The PDK used here is IHP SG13G2 with a modified .lib file: the timing, capacitance and power values were changed, while the .lef, .gds and wire RC files are unchanged. All results below are for the modified .lib, and differ from what the original PDK gives.

### config.mk
export PLATFORM = ihp-sg13g2
export DESIGN_NAME = multi_slot_controller
export DESIGN_NICKNAME = d
export VERILOG_FILES = /design/src/rtl/multi_slot_controller.sv
export SDC_FILE = /design/constraint.sdc
export NUM_CORES = 1
export LEC_CHECK = 0
export BUFFER_PORTS_ARGS = -buffer_cell sg13g2_buf_1
export CELL_PAD_IN_SITES_DETAIL_PLACEMENT = 0
export CELL_PAD_IN_SITES_GLOBAL_PLACEMENT = 1
export CORE_MARGIN = 20
export CORE_UTILIZATION = 48
export CTS_CLUSTER_DIAMETER = 30
export DETAILED_ROUTE_END_ITERATION = 10
export LIB_FILES = /design/modified/sg13g2_stdcell_typ_1p20V_25C.lib
export PLACE_DENSITY = 0.86
export SETUP_SLACK_MARGIN = 0.15
export SLEW_MARGIN = 20
export SYNTH_ARGS = -nofsm -noshare
export SYNTH_HDL_FRONTEND = slang
export SYNTH_SLANG_ARGS = --single-unit
### constraint.sdc
create_clock -name clk_i -period 1.8 [get_ports clk_i]
set_clock_uncertainty 0.15 [all_clocks]
set_input_delay 0.09 -clock clk_i [delete_from_list [all_inputs] [get_ports clk_i]]
set_output_delay 0.09 -clock clk_i [all_outputs]
set_load 0.02 [all_outputs]
### src/rtl/multi_slot_controller.sv
// rtl/multi_slot_controller.sv - multi-slot round scheduler with in-order retirement
//
// Ports:
//   clk_i, rst_ni            clock, asynchronous active-low reset
//   start_i, key_size_i      begin a run (IDLE only); key size selects 10/12/14 rounds
//   in_valid_i/in_ready_o    pair handshake, in_last_i marks the final pair of the run
//   init_o, done_o           one-cycle pulses at run start / run end
//   load_en_o/load_slot_o    write accepted pair into a tracker slot
//   comp_en_o/comp_slot_o/comp_round_o/comp_final_o   one round on one slot per cycle
//   out_valid_o/out_ready_i/out_slot_o                retire handshake, acceptance order
//   slot_busy_o              per-slot occupancy
module multi_slot_controller #(
  parameter int NUM_SLOTS = 4,
  localparam int SW = (NUM_SLOTS > 1) ? $clog2(NUM_SLOTS) : 1
) (
  input  logic                 clk_i,
  input  logic                 rst_ni,
  input  logic                 start_i,
  input  logic [1:0]           key_size_i,
  input  logic                 in_valid_i,
  output logic                 in_ready_o,
  input  logic                 in_last_i,
  output logic                 init_o,
  output logic                 load_en_o,
  output logic [SW-1:0]        load_slot_o,
  output logic                 comp_en_o,
  output logic [SW-1:0]        comp_slot_o,
  output logic [3:0]           comp_round_o,
  output logic                 comp_final_o,
  output logic                 out_valid_o,
  input  logic                 out_ready_i,
  output logic [SW-1:0]        out_slot_o,
  output logic [NUM_SLOTS-1:0] slot_busy_o,
  output logic                 done_o
);

  typedef enum logic [1:0] {S_IDLE, S_INIT, S_RUN, S_DONE} state_e;

  state_e               state_q, state_d;
  logic [3:0]           nr_q, nr_d;
  logic                 last_seen_q, last_seen_d;
  // A slot is FREE when !busy, ACTIVE(round) when busy && !cmpl, COMPLETE when cmpl.
  logic [NUM_SLOTS-1:0] busy_q, busy_d;
  logic [NUM_SLOTS-1:0] cmpl_q, cmpl_d;
  logic [3:0]           round_q [NUM_SLOTS];
  logic [3:0]           round_d [NUM_SLOTS];
  logic [SW-1:0]        rr_q, rr_d;          // first index searched by the scheduler
  logic [SW-1:0]        fifo_q [NUM_SLOTS];
  logic [SW-1:0]        fifo_d [NUM_SLOTS];
  logic [SW-1:0]        wr_q, wr_d, rd_q, rd_d;
  logic [SW:0]          cnt_q, cnt_d;

  logic [NUM_SLOTS-1:0] active;
  logic                 any_free;
  logic [SW-1:0]        alloc_slot;
  logic                 rr_found;
  logic [SW-1:0]        rr_sel;
  logic [SW-1:0]        head_slot;
  logic                 head_done;
  logic [3:0]           rnext;

  function automatic logic [SW-1:0] wrap_inc(input logic [SW-1:0] p);
    return (int'(p) == NUM_SLOTS - 1) ? '0 : p + 1'b1;
  endfunction

  assign active      = busy_q & ~cmpl_q;
  assign any_free    = |(~busy_q);
  assign head_slot   = fifo_q[rd_q];
  assign head_done   = (cnt_q != '0) && cmpl_q[head_slot];
  assign slot_busy_o = busy_q;
  assign in_ready_o  = (state_q == S_RUN) && !last_seen_q && any_free;

  // Lowest-index free slot, taken from registered state so a slot freed this
  // cycle cannot be reallocated until the next one.
  always_comb begin
    alloc_slot = '0;
    for (int i = NUM_SLOTS - 1; i >= 0; i--) begin
      if (!busy_q[i]) alloc_slot = SW'(i);
    end
  end

  // Round-robin pick among ACTIVE slots starting at rr_q.
  always_comb begin : rr_pick
    int idx;
    idx      = 0;
    rr_found = 1'b0;
    rr_sel   = '0;
    for (int k = 0; k < NUM_SLOTS; k++) begin
      idx = int'(rr_q) + k;
      if (idx >= NUM_SLOTS) idx = idx - NUM_SLOTS;
      if (!rr_found && active[idx]) begin
        rr_found = 1'b1;
        rr_sel   = SW'(idx);
      end
    end
  end

  assign rnext = round_q[rr_sel] + 4'd1;

  always_comb begin
    state_d     = state_q;
    nr_d        = nr_q;
    last_seen_d = last_seen_q;
    busy_d      = busy_q;
    cmpl_d      = cmpl_q;
    round_d     = round_q;
    rr_d        = rr_q;
    fifo_d      = fifo_q;
    wr_d        = wr_q;
    rd_d        = rd_q;
    cnt_d       = cnt_q;

    init_o       = 1'b0;
    done_o       = 1'b0;
    load_en_o    = 1'b0;
    load_slot_o  = '0;
    comp_en_o    = 1'b0;
    comp_slot_o  = '0;
    comp_round_o = '0;
    comp_final_o = 1'b0;
    out_valid_o  = 1'b0;
    out_slot_o   = '0;

    unique case (state_q)
      S_IDLE: begin
        if (start_i) begin
          state_d = S_INIT;
          unique case (key_size_i)
            2'd1:    nr_d = 4'd12;
            2'd2:    nr_d = 4'd14;
            default: nr_d = 4'd10;
          endcase
        end
      end

      S_INIT: begin
        init_o      = 1'b1;
        busy_d      = '0;
        cmpl_d      = '0;
        last_seen_d = 1'b0;
        rr_d        = '0;
        wr_d        = '0;
        rd_d        = '0;
        cnt_d       = '0;
        state_d     = S_RUN;
      end

      S_RUN: begin
        // Accept, compute and retire act on slots in distinct states, so their
        // updates never collide on the same slot within one cycle.
        if (in_valid_i && in_ready_o) begin
          load_en_o           = 1'b1;
          load_slot_o         = alloc_slot;
          busy_d[alloc_slot]  = 1'b1;
          cmpl_d[alloc_slot]  = 1'b0;
          round_d[alloc_slot] = 4'd0;
          fifo_d[wr_q]        = alloc_slot;
          wr_d                = wrap_inc(wr_q);
          if (in_last_i) last_seen_d = 1'b1;
        end

        if (rr_found) begin
          comp_en_o       = 1'b1;
          comp_slot_o     = rr_sel;
          comp_round_o    = rnext;
          comp_final_o    = (rnext == nr_q);
          round_d[rr_sel] = rnext;
          if (rnext == nr_q) cmpl_d[rr_sel] = 1'b1;
          rr_d = wrap_inc(rr_sel);
        end

        if (head_done) begin
          out_valid_o = 1'b1;
          out_slot_o  = head_slot;
          if (out_ready_i) begin
            busy_d[head_slot] = 1'b0;
            cmpl_d[head_slot] = 1'b0;
            rd_d              = wrap_inc(rd_q);
          end
        end

        unique case ({load_en_o, out_valid_o && out_ready_i})
          2'b10:   cnt_d = cnt_q + 1'b1;
          2'b01:   cnt_d = cnt_q - 1'b1;
          default: cnt_d = cnt_q;
        endcase

        if (last_seen_q && (busy_q == '0)) state_d = S_DONE;
      end

      S_DONE: begin
        done_o  = 1'b1;
        state_d = S_IDLE;
      end

      default: state_d = S_IDLE;
    endcase
  end

  always_ff @(posedge clk_i or negedge rst_ni) begin
    if (!rst_ni) begin
      state_q     <= S_IDLE;
      nr_q        <= 4'd10;
      last_seen_q <= 1'b0;
      busy_q      <= '0;
      cmpl_q      <= '0;
      rr_q        <= '0;
      wr_q        <= '0;
      rd_q        <= '0;
      cnt_q       <= '0;
      for (int i = 0; i < NUM_SLOTS; i++) begin
        round_q[i] <= '0;
        fifo_q[i]  <= '0;
      end
    end else begin
      state_q     <= state_d;
      nr_q        <= nr_d;
      last_seen_q <= last_seen_d;
      busy_q      <= busy_d;
      cmpl_q      <= cmpl_d;
      rr_q        <= rr_d;
      wr_q        <= wr_d;
      rd_q        <= rd_d;
      cnt_q       <= cnt_d;
      round_q     <= round_d;
      fifo_q      <= fifo_d;
    end
  end

endmodule

### ihp-sg13g2_excerpts/config.mk
# Some lines of ihp-sg13g2/config.mk
# The design's config.mk overrides what is set with ?=.
export DONT_USE_CELLS += \
sg13g2_lgcp_1 \
sg13g2_sighold \
sg13g2_slgcp_1 \
sg13g2_dfrbp_2
export CORE_MARGIN ?= 17.5
export PLACE_DENSITY ?= 0.65
export MIN_ROUTING_LAYER    ?= Metal2
export MAX_ROUTING_LAYER    ?= Metal5
### ihp-sg13g2_excerpts/tech.lef
# Some lines of ihp-sg13g2/lef/sg13g2_tech.lef
LAYER Metal1
  TYPE ROUTING ;
  DIRECTION HORIZONTAL ;
  PITCH 0.42 ;
  WIDTH 0.16 ;
END Metal1
LAYER Metal2
  TYPE ROUTING ;
  DIRECTION VERTICAL ;
  PITCH 0.48 ;
  WIDTH 0.20 ;
END Metal2
LAYER Metal3
  TYPE ROUTING ;
  DIRECTION HORIZONTAL ;
  PITCH 0.42 ;
  WIDTH 0.20 ;
END Metal3
LAYER Metal4
  TYPE ROUTING ;
  DIRECTION VERTICAL ;
  PITCH 0.48 ;
  WIDTH 0.20 ;
END Metal4
LAYER Metal5
  TYPE ROUTING ;
  DIRECTION HORIZONTAL ;
  PITCH 0.42 ;
  WIDTH 0.20 ;
END Metal5
# Some lines of ihp-sg13g2/lef/sg13g2_stdcell.lef
SITE CoreSite
  CLASS CORE ;
  SIZE 0.48 BY 3.78 ;
END CoreSite
### ihp-sg13g2_excerpts/setRC.tcl
# Some lines of ihp-sg13g2/setRC.tcl
# kohm/um and pF/um, for estimates until the routed wires are extracted.
set_layer_rc -layer Metal2 -resistance 2.53519E-03 -capacitance 1.69121E-04
set_layer_rc -layer Metal3 -resistance 1.54329E-03 -capacitance 1.82832E-04
set_layer_rc -layer Metal4 -resistance 6.31424E-04 -capacitance 1.66454E-04
set_layer_rc -layer Metal5 -resistance 6.84051E-04 -capacitance 8.57431E-05
set_wire_rc -signal -resistance 2.07259E-03 -capacitance 1.73072E-04
set_wire_rc -clock -resistance 2.48603E-03 -capacitance 1.44812E-04
### ihp-sg13g2_excerpts/modified/cells.lib
/* Modified .lib (not the original IHP SG13G2 values) */
/* Excerpt of the modified library that the flow read. Cells: for some kinds of gate, the type with
   the most instances after synthesis of run 1. It also covers part of the worst setup path after
   layout of run 1. Delay tables are given for some arcs of that path, cut to the rows and columns
   near its slews and loads. Where several tables fit an arc's edges, the slowest sets its delay;
   tables that set no delay on this path are left out. Further tables are examples, with their first
   few index points only. Everything else is left out. */
/* /design/modified/sg13g2_stdcell_typ_1p20V_25C.lib (modified) */
library (sg13g2_stdcell_typ_1p20V_25C) {
  delay_model : table_lookup;
  capacitive_load_unit (1,pf);
  leakage_power_unit : "1pW";
  time_unit : "1ns";
  voltage_unit : "1V";
  nom_voltage : 1.2;
  power_lut_template (POWER_7x7ds1) {
    variable_1 : input_transition_time;
    variable_2 : total_output_net_capacitance;
  }
  lu_table_template (TIMING_DELAY_7x7ds1) {
    variable_1 : input_net_transition;
    variable_2 : total_output_net_capacitance;
  }
  power_lut_template (passive_POWER_7x1ds1) {
    variable_1 : input_transition_time;
  }
  cell (sg13g2_a21oi_1) {
    area : 9.072;
    cell_leakage_power : 136.228;
    pin (Y) {
      direction : "output";
      function : "!((A1*A2)+B1)";
      max_capacitance : 0.3;
    }
    pin (A1) {
      direction : "input";
      capacitance : 0.00298378;
      rise_capacitance : 0.00295606;
      fall_capacitance : 0.0030115;
    }
    pin (A2) {
      direction : "input";
      capacitance : 0.003019;
      rise_capacitance : 0.00306486;
      fall_capacitance : 0.00297313;
    }
    pin (B1) {
      direction : "input";
      capacitance : 0.00284951;
      rise_capacitance : 0.00291931;
      fall_capacitance : 0.00277971;
    }
  }
  cell (sg13g2_a22oi_1) {
    area : 10.8486;
    pin (Y) {
      direction : "output";
      function : "!((A1*A2)+(B1*B2))";
      max_capacitance : 0.3;
      timing () {
        related_pin : "B2";
        timing_sense : negative_unate;
        timing_type : combinational;
        when : "(A1 * !A2)";
        cell_rise (TIMING_DELAY_7x7ds1) {
          index_1 ("0.0186, 0.0966, 0.174");
          index_2 ("0.001, 0.0234, 0.039");
          values ( \
            "0.0571859, 0.212112, 0.317465", \
            "0.0897604, 0.253484, 0.359246", \
            "0.110448, 0.292932, 0.399755" \
          );
        }
      }
    }
    pin (A1) {
      direction : "input";
      capacitance : 0.00307257;
      rise_capacitance : 0.00304976;
      fall_capacitance : 0.00309538;
    }
    pin (A2) {
      direction : "input";
      capacitance : 0.00306473;
      rise_capacitance : 0.00311559;
      fall_capacitance : 0.00301389;
    }
    pin (B1) {
      direction : "input";
      capacitance : 0.00300749;
      rise_capacitance : 0.0031433;
      fall_capacitance : 0.00287169;
    }
    pin (B2) {
      direction : "input";
      capacitance : 0.00298524;
      rise_capacitance : 0.003048;
      fall_capacitance : 0.00292248;
    }
  }
  cell (sg13g2_and2_1) {
    area : 9.072;
    cell_leakage_power : 203.663;
    pin (X) {
      direction : "output";
      function : "(A*B)";
      max_capacitance : 0.3;
    }
    pin (A) {
      direction : "input";
      capacitance : 0.00256799;
      rise_capacitance : 0.00256981;
      fall_capacitance : 0.00256615;
    }
    pin (B) {
      direction : "input";
      capacitance : 0.00256148;
      rise_capacitance : 0.00261539;
      fall_capacitance : 0.00250757;
    }
  }
  cell (sg13g2_and3_2) {
    area : 12.7008;
    pin (X) {
      direction : "output";
      function : "(A*B*C)";
      max_capacitance : 0.6;
      timing () {
        related_pin : "A";
        timing_sense : positive_unate;
        timing_type : combinational;
        cell_rise (TIMING_DELAY_7x7ds1) {
          index_1 ("0.0966, 0.174, 0.3294");
          index_2 ("0.001, 0.0468");
          values ( \
            "0.155487, 0.250089", \
            "0.184598, 0.280857", \
            "0.229083, 0.329315" \
          );
        }
      }
    }
    pin (A) {
      direction : "input";
      capacitance : 0.00258;
      rise_capacitance : 0.00257624;
      fall_capacitance : 0.00258377;
    }
    pin (B) {
      direction : "input";
      capacitance : 0.0025492;
      rise_capacitance : 0.00259654;
      fall_capacitance : 0.00250186;
    }
    pin (C) {
      direction : "input";
      capacitance : 0.00255312;
      rise_capacitance : 0.00261182;
      fall_capacitance : 0.00249442;
    }
  }
  cell (sg13g2_buf_2) {
    area : 9.072;
    pin (X) {
      direction : "output";
      function : "A";
      max_capacitance : 0.6;
      timing () {
        related_pin : "A";
        timing_sense : positive_unate;
        timing_type : combinational;
        cell_rise (TIMING_DELAY_7x7ds1) {
          index_1 ("0.0186, 0.0966");
          index_2 ("0.001, 0.0468");
          values ( \
            "0.0499008, 0.11232", \
            "0.0832225, 0.146603" \
          );
        }
      }
    }
    pin (A) {
      direction : "input";
      capacitance : 0.00206922;
      rise_capacitance : 0.00210377;
      fall_capacitance : 0.00203466;
    }
  }
  cell (sg13g2_buf_8) {
    area : 23.5872;
    cell_leakage_power : 942.058;
    pin (X) {
      direction : "output";
      function : "A";
      max_capacitance : 2.4;
    }
    pin (A) {
      direction : "input";
      capacitance : 0.00676697;
      rise_capacitance : 0.00687999;
      fall_capacitance : 0.00665395;
    }
  }
  cell (sg13g2_dfrbpq_1) {
    area : 48.9888;
    cell_leakage_power : 653.46;
    pin (Q) {
      direction : "output";
      function : "IQ";
      max_capacitance : 0.3;
    }
    pin (CLK) {
      direction : "input";
      capacitance : 0.00227114;
      rise_capacitance : 0.00243487;
      fall_capacitance : 0.00208012;
      internal_power () {
        rise_power (passive_POWER_7x1ds1) {
          index_1 ("0.0186, 0.0966, 0.174");
          values ( \
            "0.0178958, 0.01727, 0.0173128" \
          );
        }
      }
    }
    pin (D) {
      direction : "input";
      capacitance : 0.00116409;
      rise_capacitance : 0.00115581;
      fall_capacitance : 0.00117237;
    }
    pin (RESET_B) {
      direction : "input";
      capacitance : 0.00417106;
      rise_capacitance : 0.0041792;
      fall_capacitance : 0.00416427;
    }
    ff (IQ,IQN) {
      clear : "RESET_B'";
      clocked_on : "CLK";
      next_state : "D";
    }
  }
  cell (sg13g2_dfrbpq_2) {
    area : 50.8032;
    pin (Q) {
      direction : "output";
      function : "IQ";
      max_capacitance : 0.6;
      timing () {
        related_pin : "CLK";
        timing_sense : non_unate;
        timing_type : rising_edge;
        cell_fall (TIMING_DELAY_7x7ds1) {
          index_1 ("0.0186, 0.0966, 0.174");
          index_2 ("0.001, 0.0468");
          values ( \
            "0.101746, 0.139793", \
            "0.124668, 0.162671", \
            "0.14011, 0.17811" \
          );
        }
      }
    }
    pin (CLK) {
      direction : "input";
      capacitance : 0.00227883;
      rise_capacitance : 0.00244284;
      fall_capacitance : 0.00208748;
    }
    pin (D) {
      direction : "input";
      capacitance : 0.00116709;
      rise_capacitance : 0.00115893;
      fall_capacitance : 0.00117526;
    }
    pin (RESET_B) {
      direction : "input";
      capacitance : 0.00420719;
      rise_capacitance : 0.00421569;
      fall_capacitance : 0.00420011;
    }
    ff (IQ,IQN) {
      clear : "RESET_B'";
      clocked_on : "CLK";
      next_state : "D";
    }
  }
  cell (sg13g2_inv_1) {
    area : 5.4432;
    cell_leakage_power : 138.607;
    pin (Y) {
      direction : "output";
      function : "!(A)";
      max_capacitance : 0.3;
      timing () {
        related_pin : "A";
        timing_sense : negative_unate;
        timing_type : combinational;
        cell_rise (TIMING_DELAY_7x7ds1) {
          index_1 ("0.0186, 0.0966, 0.174");
          index_2 ("0.001, 0.0234");
          values ( \
            "0.0211816, 0.0874438", \
            "0.0410284, 0.1312", \
            "0.0509431, 0.165861" \
          );
        }
      }
    }
    pin (A) {
      direction : "input";
      capacitance : 0.00275275;
      rise_capacitance : 0.00280243;
      fall_capacitance : 0.00270308;
    }
  }
  cell (sg13g2_mux2_1) {
    area : 18.144;
    cell_leakage_power : 475.434;
    pin (X) {
      direction : "output";
      function : "(!S*A0)+(S*A1)";
      max_capacitance : 0.3;
    }
    pin (A0) {
      direction : "input";
      capacitance : 0.00247469;
      rise_capacitance : 0.00251248;
      fall_capacitance : 0.00243689;
    }
    pin (A1) {
      direction : "input";
      capacitance : 0.0025673;
      rise_capacitance : 0.00260494;
      fall_capacitance : 0.00252966;
    }
    pin (S) {
      direction : "input";
      capacitance : 0.00449478;
      rise_capacitance : 0.00453597;
      fall_capacitance : 0.00445359;
    }
  }
  cell (sg13g2_mux2_2) {
    area : 19.9584;
    pin (X) {
      direction : "output";
      function : "(!S*A0)+(S*A1)";
      max_capacitance : 0.6;
      timing () {
        related_pin : "A1";
        timing_sense : positive_unate;
        timing_type : combinational;
        cell_fall (TIMING_DELAY_7x7ds1) {
          index_1 ("0.0186, 0.0966");
          index_2 ("0.001, 0.0468");
          values ( \
            "0.0983615, 0.172712", \
            "0.126252, 0.200896" \
          );
        }
      }
    }
    pin (A0) {
      direction : "input";
      capacitance : 0.00246715;
      rise_capacitance : 0.00250228;
      fall_capacitance : 0.00243201;
    }
    pin (A1) {
      direction : "input";
      capacitance : 0.00255899;
      rise_capacitance : 0.00259424;
      fall_capacitance : 0.00252374;
    }
    pin (S) {
      direction : "input";
      capacitance : 0.00448754;
      rise_capacitance : 0.00452885;
      fall_capacitance : 0.00444622;
    }
  }
  cell (sg13g2_nand2_1) {
    area : 7.2576;
    cell_leakage_power : 95.0574;
    pin (Y) {
      direction : "output";
      function : "!(A*B)";
      max_capacitance : 0.3;
      internal_power () {
        related_pin : "B";
        rise_power (POWER_7x7ds1) {
          index_1 ("0.0186, 0.0966, 0.174");
          index_2 ("0.001, 0.0234, 0.039");
          values ( \
            "0.00351021, 0.00377571, 0.0037313", \
            "0.0032357, 0.00353075, 0.0035401", \
            "0.00344505, 0.00341978, 0.00348655" \
          );
        }
      }
    }
    pin (A) {
      direction : "input";
      capacitance : 0.00242418;
      rise_capacitance : 0.00245922;
      fall_capacitance : 0.00238914;
    }
    pin (B) {
      direction : "input";
      capacitance : 0.00250162;
      rise_capacitance : 0.00260067;
      fall_capacitance : 0.00240257;
    }
  }
  cell (sg13g2_nand3_1) {
    area : 9.072;
    pin (Y) {
      direction : "output";
      function : "!(A*B*C)";
      max_capacitance : 0.3;
      timing () {
        related_pin : "C";
        timing_sense : negative_unate;
        timing_type : combinational;
        cell_fall (TIMING_DELAY_7x7ds1) {
          index_1 ("0.0186, 0.0966");
          index_2 ("0.001, 0.0234");
          values ( \
            "0.0662953, 0.223315", \
            "0.0961558, 0.259565" \
          );
        }
      }
    }
    pin (A) {
      direction : "input";
      capacitance : 0.00241901;
      rise_capacitance : 0.00244922;
      fall_capacitance : 0.00238879;
    }
    pin (B) {
      direction : "input";
      capacitance : 0.00252797;
      rise_capacitance : 0.00261652;
      fall_capacitance : 0.00243942;
    }
    pin (C) {
      direction : "input";
      capacitance : 0.0025025;
      rise_capacitance : 0.00260421;
      fall_capacitance : 0.0024008;
    }
  }
  cell (sg13g2_nor2_1) {
    area : 7.2576;
    cell_leakage_power : 197.358;
    pin (Y) {
      direction : "output";
      function : "!(A+B)";
      max_capacitance : 0.3;
    }
    pin (A) {
      direction : "input";
      capacitance : 0.00322312;
      rise_capacitance : 0.00319291;
      fall_capacitance : 0.00325333;
    }
    pin (B) {
      direction : "input";
      capacitance : 0.0030942;
      rise_capacitance : 0.00317234;
      fall_capacitance : 0.00301606;
    }
  }
  cell (sg13g2_nor3_2) {
    area : 16.3296;
    pin (Y) {
      direction : "output";
      function : "!(A+B+C)";
      max_capacitance : 0.6;
      timing () {
        related_pin : "C";
        timing_sense : negative_unate;
        timing_type : combinational;
        cell_rise (TIMING_DELAY_7x7ds1) {
          index_1 ("0.0186, 0.0966");
          index_2 ("0.001, 0.0468, 0.078");
          values ( \
            "0.0467609, 0.256061, 0.394667", \
            "0.0702227, 0.285667, 0.424997" \
          );
        }
      }
    }
    pin (A) {
      direction : "input";
      capacitance : 0.00610527;
      rise_capacitance : 0.00603554;
      fall_capacitance : 0.006175;
    }
    pin (B) {
      direction : "input";
      capacitance : 0.00609691;
      rise_capacitance : 0.00609516;
      fall_capacitance : 0.00609865;
    }
    pin (C) {
      direction : "input";
      capacitance : 0.00590616;
      rise_capacitance : 0.00608774;
      fall_capacitance : 0.00572457;
    }
  }
  cell (sg13g2_o21ai_1) {
    area : 9.072;
    cell_leakage_power : 159.566;
    pin (Y) {
      direction : "output";
      function : "!((A1+A2)*B1)";
      max_capacitance : 0.3;
      timing () {
        related_pin : "A1";
        timing_sense : negative_unate;
        timing_type : combinational;
        cell_rise (TIMING_DELAY_7x7ds1) {
          index_1 ("0.0186, 0.0966, 0.174");
          index_2 ("0.001, 0.0234, 0.039");
          values ( \
            "0.0474575, 0.158775, 0.234999", \
            "0.0676973, 0.181783, 0.258207", \
            "0.0808576, 0.201473, 0.278177" \
          );
        }
      }
      internal_power () {
        related_pin : "B1";
        rise_power (POWER_7x7ds1) {
          index_1 ("0.0186, 0.0966, 0.174");
          index_2 ("0.001, 0.0234, 0.039");
          values ( \
            "0.00239933, 0.00312693, 0.00311613", \
            "0.00218205, 0.00279254, 0.00284775", \
            "0.00239212, 0.0025876, 0.00278078" \
          );
        }
      }
    }
    pin (A1) {
      direction : "input";
      capacitance : 0.0032704;
      rise_capacitance : 0.00336025;
      fall_capacitance : 0.00318055;
    }
    pin (A2) {
      direction : "input";
      capacitance : 0.00324038;
      rise_capacitance : 0.00342171;
      fall_capacitance : 0.00305905;
    }
    pin (B1) {
      direction : "input";
      capacitance : 0.00311334;
      rise_capacitance : 0.00320063;
      fall_capacitance : 0.00302605;
    }
  }
  cell (sg13g2_or2_1) {
    area : 9.072;
    cell_leakage_power : 217.152;
    pin (X) {
      direction : "output";
      function : "(A+B)";
      max_capacitance : 0.3;
      timing () {
        related_pin : "A";
        timing_sense : positive_unate;
        timing_type : combinational;
        cell_rise (TIMING_DELAY_7x7ds1) {
          index_1 ("0.0186, 0.0966");
          index_2 ("0.001, 0.0234, 0.039");
          values ( \
            "0.0603124, 0.130905, 0.177378", \
            "0.100078, 0.17123, 0.21776" \
          );
        }
      }
    }
    pin (A) {
      direction : "input";
      capacitance : 0.00214781;
      rise_capacitance : 0.00213959;
      fall_capacitance : 0.00215603;
    }
    pin (B) {
      direction : "input";
      capacitance : 0.00199849;
      rise_capacitance : 0.0020436;
      fall_capacitance : 0.00195338;
    }
  }
  cell (sg13g2_xnor2_1) {
    area : 14.5152;
    cell_leakage_power : 243.459;
    pin (Y) {
      direction : "output";
      function : "!(A^B)";
      max_capacitance : 0.3;
      timing () {
        related_pin : "A";
        timing_sense : non_unate;
        timing_type : combinational;
        cell_rise (TIMING_DELAY_7x7ds1) {
          index_1 ("0.0186, 0.0966");
          index_2 ("0.001, 0.0234, 0.039");
          values ( \
            "0.0353575, 0.12117, 0.179626", \
            "0.0532596, 0.142079, 0.200771" \
          );
        }
      }
    }
    pin (A) {
      direction : "input";
      capacitance : 0.00573423;
      rise_capacitance : 0.00576808;
      fall_capacitance : 0.00570037;
    }
    pin (B) {
      direction : "input";
      capacitance : 0.00519008;
      rise_capacitance : 0.0052118;
      fall_capacitance : 0.00516835;
    }
  }
}
The following results are with the modified .lib, not the original.
# == The excerpt's cells in the synthesized netlist of run 1 ==
# synth_cells_by_type
lib_cell,count,total_area_um2
dfrbpq_1,46,2253.5
o21ai_1,44,399.2
nand2_1,37,268.5
nor2_1,20,145.2
nand3_1,16,145.2
inv_1,16,87.1
a21oi_1,12,108.9
and2_1,11,99.8
mux2_1,10,181.4
buf_8,5,117.9
a22oi_1,5,54.2
nor3_2,2,32.7
xnor2_1,2,29.0
mux2_2,1,20.0
buf_2,1,9.1
or2_1,1,9.1
types not in the excerpt (18),72,961.6
all cells,301,4922.3

# == Cell delays on the worst setup path of the routed design of run 1 ==
# Extracted parasitics: loads include the wires, and delays are computed at the effective capacitance, not at the whole load.
# layout_launch
path_kind,register to output
launch_clock_arrival_ns,0.1887
# layout_path_arcs
lib_cell,arc,edge_in_out,wire_delay_in_ns,input_transition_ns,fanout,load_cap_pF,cell_delay_ns
dfrbpq_2,CLK -> Q,rise -> fall,0.0000,0.0407,2,0.0104,0.1160
nor2b_2,B_N -> Y,fall -> fall,0.0002,0.0181,6,0.0223,0.0984
a22oi_1,B2 -> Y,fall -> rise,0.0003,0.0506,2,0.0108,0.1401
and3_2,A -> X,rise -> rise,0.0001,0.1474,4,0.0296,0.2342
mux4_1,S0 -> X,rise -> fall,0.0004,0.0912,1,0.0047,0.2058
a22oi_1,B2 -> Y,fall -> rise,0.0000,0.0359,1,0.0039,0.0846
nand3_1,C -> Y,rise -> fall,0.0000,0.0882,1,0.0054,0.1246
mux2_2,A1 -> X,fall -> fall,0.0000,0.0812,2,0.0096,0.1348
nor3_2,C -> Y,fall -> rise,0.0001,0.0387,1,0.0041,0.0672
buf_2,A -> X,rise -> rise,0.0000,0.0659,1,0.0220,0.0989
# layout_capture
t_arrival_ns,1.4947
t_required_ns,1.5600
path_slack_ns,0.0653

The following results are with the modified .lib, not the original.
==> impl_metrics.tcl, run 1 <==
set metrics [dict create \
    setup.worst_path.start_class "register" \
    fp.dieArea_um2 20000 \
    crit_type "reg2out" \
    synth_area_leaders "dfrbpq_1 (46%), o21ai_1 (8.1%), mux4_1 (6.2%), nand2_1 (5.5%), mux2_1 (3.7%)" \
    area_growth_pct 14.4 \
    antenna_found_initial 0 \
    rsz0062_at_grt "yes" \
    worstSetupStartpoint "slot_busy_o[2]" \
    drt_wl_total_um 9570 \
    dr.first_iter.drc_count 127 \
    cp_cell_sequence "nor2b_2 > a22oi_1 > and3_2 > mux4_1 > a22oi_1 > nand3_1 > mux2_2 > nor3_2 > buf_2" \
    hold_ws_ps 30.7 \
    cts-buffers-inserted 9 \
    nNetsFinal 393 \
    yosysTopAreaCellShare 0.458 \
    cp_max_fo 6 \
    cts_tree "built" \
    grt_pass1_vias 2486 \
    synth-seq-area-share 0.458 \
    drcViolationCount 0 \
    synth_area_leader_cell "dfrbpq_1" \
    ff2ff_path_depth 9 \
    hold_viol 0 \
    postSynthCellCount 301 \
    path_depth 9 \
    clk_pin_slew_worst_paths_ps 40 \
    fin_crit_sh 0.964 \
    crit_arrival_ps 1490 \
    clockBufferDepth 2 \
    die_height_um 141 \
    firstDrtPassIters 4 \
    layout-drive-gt1-share 0.106 \
    ioPinCount 29 \
    hpwl_um 7180 \
    io_buffer_count 28 \
    cp-end-kind "output port" \
    slew_viol_final 0 \
    num_tap_cells 0 \
    fp.coreArea_um2 9910 \
    synth.net_count 309 \
    path_common_cell "a22oi_1" \
    leakage_nw 593 \
    slowest_delay_ps 230 \
    cts_root_buf "buf_4" \
    htree_num_levels 3 \
    ant_nets 0 \
    rrSetupSlack_ps 260 \
    slowest_stage "and3_2" \
    hold_path_class "reg2reg" \
    place_inst 341 \
    rows 26 \
    syn-cell-area_um2 4920 \
    reg2reg_from "slot_busy_o[2]" \
    ys_ff_latch 46 \
    min_period_ps 1730 \
    cp-endpoint "comp_final_o" \
    track_usage 0.0674 \
    crit_buf_inv 1 \
    setup_viol 0 \
    fp.dieW_um 141 \
    gp_congestion 0.463 \
    timing.rr.end "cmpl_q[2]" \
    n_fill_cell 555 \
    ys.warnings.count 1 \
    grt_max_degree 9 \
    slew_headroom 0.893 \
    postSynthAreaPerCell_um2 16.4 \
    ir_worst_vdd_mv 4.20 \
    drv_fanout 0 \
    fmax_ghz 0.576 \
    status "finished, final reports clean" \
    initial_core_util 0.497 \
    final_cells 385 \
    diodes 0 \
    crit_family "simple AND/OR/NAND/NOR gates" \
    cellPowerDensity_nw_per_um2 838 \
    clk_latency_ps 190 \
    cts.sinks 46 \
    via_count 2465 \
    ys_types 34 \
    grt_pass1_wl_um 15200 \
    worst_slew_pin_slew_ps 269 \
    overflow 0 \
    cap_viol_max_count 0 \
    vias_per_cell 6.40 \
    worstPathRequired_ps 1560 \
    wl_per_cell_um 24.9 \
]
==> per-stage QoR <==
step / total power [mW] / worst slack, ps / TNS [ps] / cell area (um^2) / util
after floorplan: 3.94 / 249 / 0 / 4920 / -
after global placement: 4.19 / 136 / 0 / 5130 / 0.517
after detailed placement: 4.21 / 109 / 0 / 5130 / 0.517
after CTS: 4.70 / 114 / 0 / 5570 / 0.563
after global routing: 4.90 / -22.1 / -41.7 / 5630 / 0.568
final: 4.72 / 65.3 / 0 / 5630 / 0.568
==> Yosys cell counts (all sizes together) <==
| library cell | count |
|---|---|
| dfrbpq | 46 |
| o21ai | 44 |
| nand2 | 38 |
| nor2 | 20 |
| nand2b | 19 |
| inv | 17 |
| nand3 | 16 |
| a21oi | 12 |
| buf | 12 |
| and2 | 11 |
| mux2 | 11 |
| nor2b | 10 |
| nor3 | 10 |
| mux4 | 8 |
| a22oi | 5 |
| nand3b | 5 |
| nand4 | 4 |
| a21o | 3 |
| and3 | 2 |
| xnor2 | 2 |
| xor2 | 2 |
| a221oi | 1 |
| and4 | 1 |
| nor4 | 1 |
| or2 | 1 |
==> where the power goes <==
part	switching [mW]	internal (mW)	total, mW
clock	0.193	0.246	0.440
combinational	0.567	0.615	1.18
sequential	0.167	2.93	3.09
==> worst register-to-register path, stage by stage, from the launching register on <==
cell      delay, ps
dfrbpq_2        120
nor2b_2         100
a22oi_1         140
and3_2          230
mux4_1          210
a22oi_1          80
nand3_1         120
mux2_2          130
buf_1           100
o21ai_1          70
==> flip-flops by register name (all words and copies together), names as in the netlist, 2 cells and up <==
name / count
rd_q: 2
wr_q: 2
state_q: 2
slot_busy_o: 4
rr_q: 2
round_q: 16
cnt_q: 3
cmpl_q: 4
nr_q: 2
fifo_q: 8
==> worst min-delay path by stage <==
stage                from         end  depth (start not counted)
3_3_place_gp   round_q[0]  round_q[0]                          1
5_1_grt        round_q[8]  round_q[8]                          1
6_report       round_q[8]  round_q[8]                          1
3_5_place_dp   round_q[8]  round_q[8]                          1
2_1_floorplan      rst_ni   cmpl_q[0]                          0
4_1_cts        round_q[8]  round_q[8]                          1
==> timing repair <==
item                                    4_1_cts  5_1_grt
endpoints found under the setup margin       13        6
pin swaps                                    10        5
setup buffers                                21        5
resized for setup                            15        7
hold buffers                                  7        0
hold endpoints to repair                     12        0
==> layout by cell type (no fill, tap or decap), drive strengths merged <==
master	n
a21o	3
a21oi	12
a221oi	1
a22oi	5
and2	11
and3	2
and4	1
buf	89
dfrbpq	46
dlygate4sd3	7
inv	17
mux2	11
mux4	8
nand2	38
nand2b	19
nand3	16
nand3b	5
nand4	4
nor2	20
nor2b	10
nor3	10
nor4	1
o21ai	44
or2	1
xnor2	2
xor2	2
==> layer usage <==
layer   share of wire  global-route usage  wire [um]  vias to the layer above
Metal1              -                   -          -                     1255
Metal2           0.52               0.170       4990                     1131
Metal3           0.44               0.107       4210                       79
Metal4          0.039                   0        372                        0
Metal5              0                   0          0                        -
==> cells by family after synthesis <==
group	after synthesis	synth area share
buffers and inverters	29	0.0560
multiplexers	19	0.103
AO/OA/AOI/OAI	65	0.125
XOR/XNOR	4	0.0118
flip-flops	46	0.458
AND/OR/NAND/NOR	138	0.247
==> cell type report <==
type | instances | area (um^2) | area share
inverter | 17 | 98.0 | 0.0174
multi-input combinational | 226 | 2410 | 0.429
timing repair buffer | 85 | 706 | 0.125
clock buffer | 11 | 149 | 0.0264
sequential | 46 | 2260 | 0.402
(Power assumes the default switching activity.)
==> run 2: changes to the inputs <==
Settings changed: SETUP_SLACK_MARGIN 0.15 to 0.5.
Clock period 1.8 ns to 1.88 ns, I/O delays scaled along.
The following results are with the modified .lib, not the original.
==> run 2 against run 1 <==
Via count rose by 8.1%. Total power rose by 3.2%. Routed wire length rose by 14%. Non-clock buffer count rose by 30. Register-to-register slack got worse by 60 ps. Cell count rose by 9.1%. Final area rose by 11%. Core utilization rose by 6.1 points.
==> impl_metrics.tcl, run 2 (synthesized netlist as in run 1, its figures left out) <==
set metrics [dict create \
    grt_pass1_vias 2453 \
    ioPinCount 29 \
    nNetsFinal 423 \
    top_register "round_q" \
    gp_congestion 0.464 \
    cts.sinks 46 \
    clk_latency_ps 200 \
    wl_per_cell_um 25.9 \
    track_usage 0.0701 \
    crit_type "reg2out" \
    cp-end-kind "output port" \
    fin_crit_sh 0.974 \
    drt_wl_total_um 10900 \
    rsz0062_at_grt "yes" \
    slew_viol_final 0 \
    worst_slew_pin_slew_ps 222 \
    vias_per_cell 6.34 \
    clockBufferDepth 2 \
    drv_fanout 0 \
    firstDrtPassIters 4 \
    worstPathRequired_ps 1640 \
    initial_core_util 0.497 \
    dr.first_iter.drc_count 236 \
    hpwl_um 7250 \
    clk_pin_slew_worst_paths_ps 40 \
    cp_max_fo 4 \
    cts_tree "built" \
    grt_pass1_wl_um 15700 \
    cts-buffers-inserted 9 \
    reg_top3 "round_q (16), fifo_q (8)" \
    setup.worst_path.start_class "register" \
    antenna_found_initial 0 \
    final_cells 420 \
    cts_root_buf "buf_4" \
    place_inst 340 \
    cap_viol_max_count 0 \
    ant_nets 0 \
    setup_viol 0 \
    rows 26 \
    diodes 0 \
    drcViolationCount 0 \
    io_buffer_count 28 \
    grt_max_degree 9 \
    slew_headroom 0.911 \
    via_count 2664 \
    crit_arrival_ps 1590 \
    area_growth_pct 26.7 \
    fp.dieW_um 141 \
    cellPowerDensity_nw_per_um2 780 \
    die_height_um 141 \
    htree_num_levels 3 \
    layout-drive-gt1-share 0.219 \
    status "finished, final reports clean" \
    hold_path_class "in2reg" \
    overflow 0 \
    num_tap_cells 0 \
    fin_setup_tns_ps 0 \
    fp.dieArea_um2 20000 \
    mostFrequentLayoutCells "buf_1 (75), o21ai_1 (44), dfrbpq_1 (39)" \
    ir_worst_vdd_mv 6.71 \
    hold_viol 0 \
    fp.coreArea_um2 9910 \
    fmax_ghz 0.546 \
    layout_commonest_cell "buf_1" \
    leakage_nw 540 \
    min_period_ps 1830 \
    largest_register_ffs 16 \
]
## run 2: cell types whose count changed in the layout (fill, tap and decap cells not counted), sizes merged
cell / before / now
buf: 89 / 124
## run 2: area by class of cell
class                           instances  area (um^2)
Sequential cell                        46         2270
Clock buffer                           16          185
Timing Repair Buffer                  115         1190
Inverter                               17         99.8
Multi-Input combinational cell        226         2500
Fill cell                             489         3670
## run 2: critical path, cell delays in order, from the launching register on
cell and delay (ps):
dfrbpq_2 120, nor2b_2 120, a21o_1 160, and3_2 220, mux4_1 210, a22oi_1 90, nand3_1 150, mux2_2 160
nor3_2 70, buf_2 100
## run 2: path summary, 6_finish.rpt
kind,start,end,slack [ps],cells after the start
max in group asynchronous,rst_ni,last_seen_q,880,4
max reg2reg,slot_busy_o[1],cmpl_q[2],200,11
max,slot_busy_o[1],comp_final_o,50,9
min in group asynchronous,rst_ni,rr_q[1],290,2
min,in_valid_i,cnt_q[2],30,5
min reg2reg,round_q[8],round_q[8],30,1
## run 2: what timing repair did
action                     in CTS  in global routing
resized for setup              34                 46
setup buffers                  28                 29
hold buffers                    7                  0
pin swaps                      12                 25
setup endpoints to repair      37                 38
hold endpoints to repair       10                  0
## run 2: metrics by stage
stage / hold WS (ps) / util / total power, mW / cell area [um^2] / worst slack [ps]
final: 30.3 / 0.630 / 4.87 / 6240 / 49.0
after global routing: 33.2 / 0.630 / 5.03 / 6240 / -57.9
after CTS: 15.1 / 0.582 / 4.59 / 5760 / 142
after detailed placement: 25.1 / 0.519 / 4.04 / 5140 / 141
after global placement: 23.8 / 0.519 / 4.03 / 5140 / 231
after floorplan: 3.18 / - / 3.80 / 4960 / 343
## run 2: layer usage
| layer | wire length [um] | global-route usage | up-vias |
|---|---|---|---|
| Metal1 | - | - | 1325 |
| Metal3 | 4450 | 0.105 | 127 |
| Metal5 | 0 | 0 | - |
| Metal4 | 660 | 0.00190 | 0 |
| Metal2 | 5780 | 0.183 | 1212 |
## run 2: where the power goes
part           total (mW)  switching [mW]  internal [mW]
Clock               0.475           0.203          0.271
Combinational        1.42           0.631          0.785
Sequential           2.98           0.176           2.80
Total                4.87            1.01           3.86
==> run 3: changes to the inputs <==
Settings changed: CORE_UTILIZATION 48 to 50, PLACE_DENSITY 0.86 to 0.89.
Clock period 1.88 ns to 2.25 ns, I/O delays scaled along.
The following results are with the modified .lib, not the original.
==> run 3 against run 2 <==
Combinational power is 33% lower. Count of clock-buffer cells in the layout is 5 lower. Clock power is 24% lower. Critical endpoint unchanged. Critical path depth stayed put. Final area is 9.3% lower. Critical path type unchanged. Die area is 2.9% lower. Cell count is 7.9% lower.
==> impl_metrics.tcl, run 3 (synthesized netlist as in run 1, its figures left out) <==
set metrics [dict create \
    track_usage 0.0700 \
    cts_root_buf "buf_4" \
    grt_pass1_wl_um 15400 \
    grt_max_degree 9 \
    dr.first_iter.drc_count 167 \
    swShare 0.201 \
    hold_path_class "reg2reg" \
    worstPathRequired_ps 1990 \
    htree_num_levels 3 \
    crit_arrival_ps 1560 \
    gp_congestion 0.484 \
    p_sw_mw 0.762 \
    grt_pass1_vias 2488 \
    fp.coreArea_um2 9340 \
    drcViolationCount 0 \
    via_count 2482 \
    ant_nets 0 \
    firstDrtPassIters 4 \
    hold_ws_ps 38.4 \
    fmax_ghz 0.547 \
    num_tap_cells 0 \
    setup_viol 0 \
    top_register "round_q" \
    layout_commonest_cell "buf_1" \
    seqPwrFrac 0.653 \
    worst_slew_pin_slew_ps 377 \
    slew_viol_final 0 \
    nNetsFinal 395 \
    fin_crit_sh 0.812 \
    fp.dieArea_um2 19400 \
    vias_per_cell 6.41 \
    clk_pin_slew_worst_paths_ps 40 \
    reg_top3 "round_q (16), fifo_q (8)" \
    cap_viol_max_count 0 \
    n_fill_cell 495 \
    crit_type "reg2out" \
    cp-end-kind "output port" \
    slew_headroom 0.850 \
    status "finished, final reports clean" \
    internal_power_mw 3.03 \
    fin_ws_ps 423 \
    initial_core_util 0.527 \
    die_height_um 139 \
    largest_register_ffs 16 \
    fin_setup_tns_ps 0 \
    min_period_ps 1830 \
    setup.worst_path.start_class "register" \
    area_growth_pct 15.0 \
    cp_max_fo 7 \
    rsz0062_at_grt "yes" \
    fp.dieW_um 139 \
    ir_worst_vdd_mv 6.34 \
    antenna_found_initial 0 \
    drv_fanout 0 \
    cellPowerDensity_nw_per_um2 671 \
    regArea_um2 2270 \
    ioPinCount 29 \
    hpwl_um 7130 \
    wl_per_cell_um 25.4 \
    p_clk_frac 0.095 \
    diodes 0 \
    dpl_worst_slack_ps 395 \
    overflow 0 \
    rows 25 \
    io_buffer_count 28 \
    hold_viol 0 \
    multi_input_area_um2 2410 \
    combPwrFrac 0.252 \
    leakage_nw 519 \
    drt_wl_total_um 9830 \
    cts.sinks 46 \
    clk_latency_ps 190 \
    cts_tree "built" \
    layout-drive-gt1-share 0.101 \
    clockBufferDepth 2 \
    mostFrequentLayoutCells "buf_1 (73), o21ai_1 (44), dfrbpq_1 (39)" \
    cts-buffers-inserted 9 \
]
==> run 3: final cells by class <==
class                   count  area share
clock buffers              11      0.0263
flip-flops and latches     46       0.400
repair buffers             87       0.130
multi-input cells         226       0.426
inverters                  17      0.0173
==> run 3: final timing paths <==
kind	start	to	slack [ps]	depth (start not counted)
setup / recovery	rr_q[1]	comp_final_o	420	9
max in group asynchronous	rst_ni	rd_q[0]	1080	5
setup reg to reg	rr_q[1]	cmpl_q[2]	600	10
hold / removal	round_q[4]	round_q[4]	40	1
hold reg to reg	round_q[4]	round_q[4]	40	1
min in group asynchronous	rst_ni	rr_q[1]	270	2
==> run 3: repair_timing <==
item | in CTS | in global routing
hold buffers | 6 | 0
gates resized for setup | 11 | 14
setup endpoints to repair | 5 | 15
setup buffers | 17 | 18
cloned | 0 | 0
pin swaps | 7 | 8
endpoints found under the hold margin | 10 | 0
==> run 3: layer usage <==
layer	wire length (um)	GRT usage	share of wire
Metal2	5000	0.179	0.51
Metal3	4410	0.108	0.45
Metal4	417	0.00168	0.042
Metal5	0	0	0
==> run 3: worst max-delay path: stages (launching register included) <==
cell,delay (ps)
dfrbpq_2,130
nor2b_2,90
a22oi_1,140
and3_2,250
mux4_1,210
a22oi_1,80
nand3_1,160
mux2_2,150
nor3_2,70
buf_2,110
==> run 3: power groups by stage <==
stage,Clock (mW),Sequential (mW),Combinational (mW)
5_1_grt,0.397,2.50,1.04
3_3_place_gp,0,2.49,0.851
6_report,0.359,2.48,0.956
4_1_cts,0.367,2.47,0.902
2_1_floorplan,0,2.44,0.718
3_5_place_dp,0,2.49,0.857
==> run 3: per-stage QoR <==
step | area, um^2 | power, mW | utilization | instances
floorplan | 4920 | 3.16 | - | 301
global route | 5660 | 3.94 | 0.606 | 387
CTS | 5470 | 3.74 | 0.586 | 369
detailed placement | 5080 | 3.35 | 0.543 | 335
finish | 5660 | 3.80 | 0.606 | 387
global placement | 5080 | 3.34 | 0.543 | 335
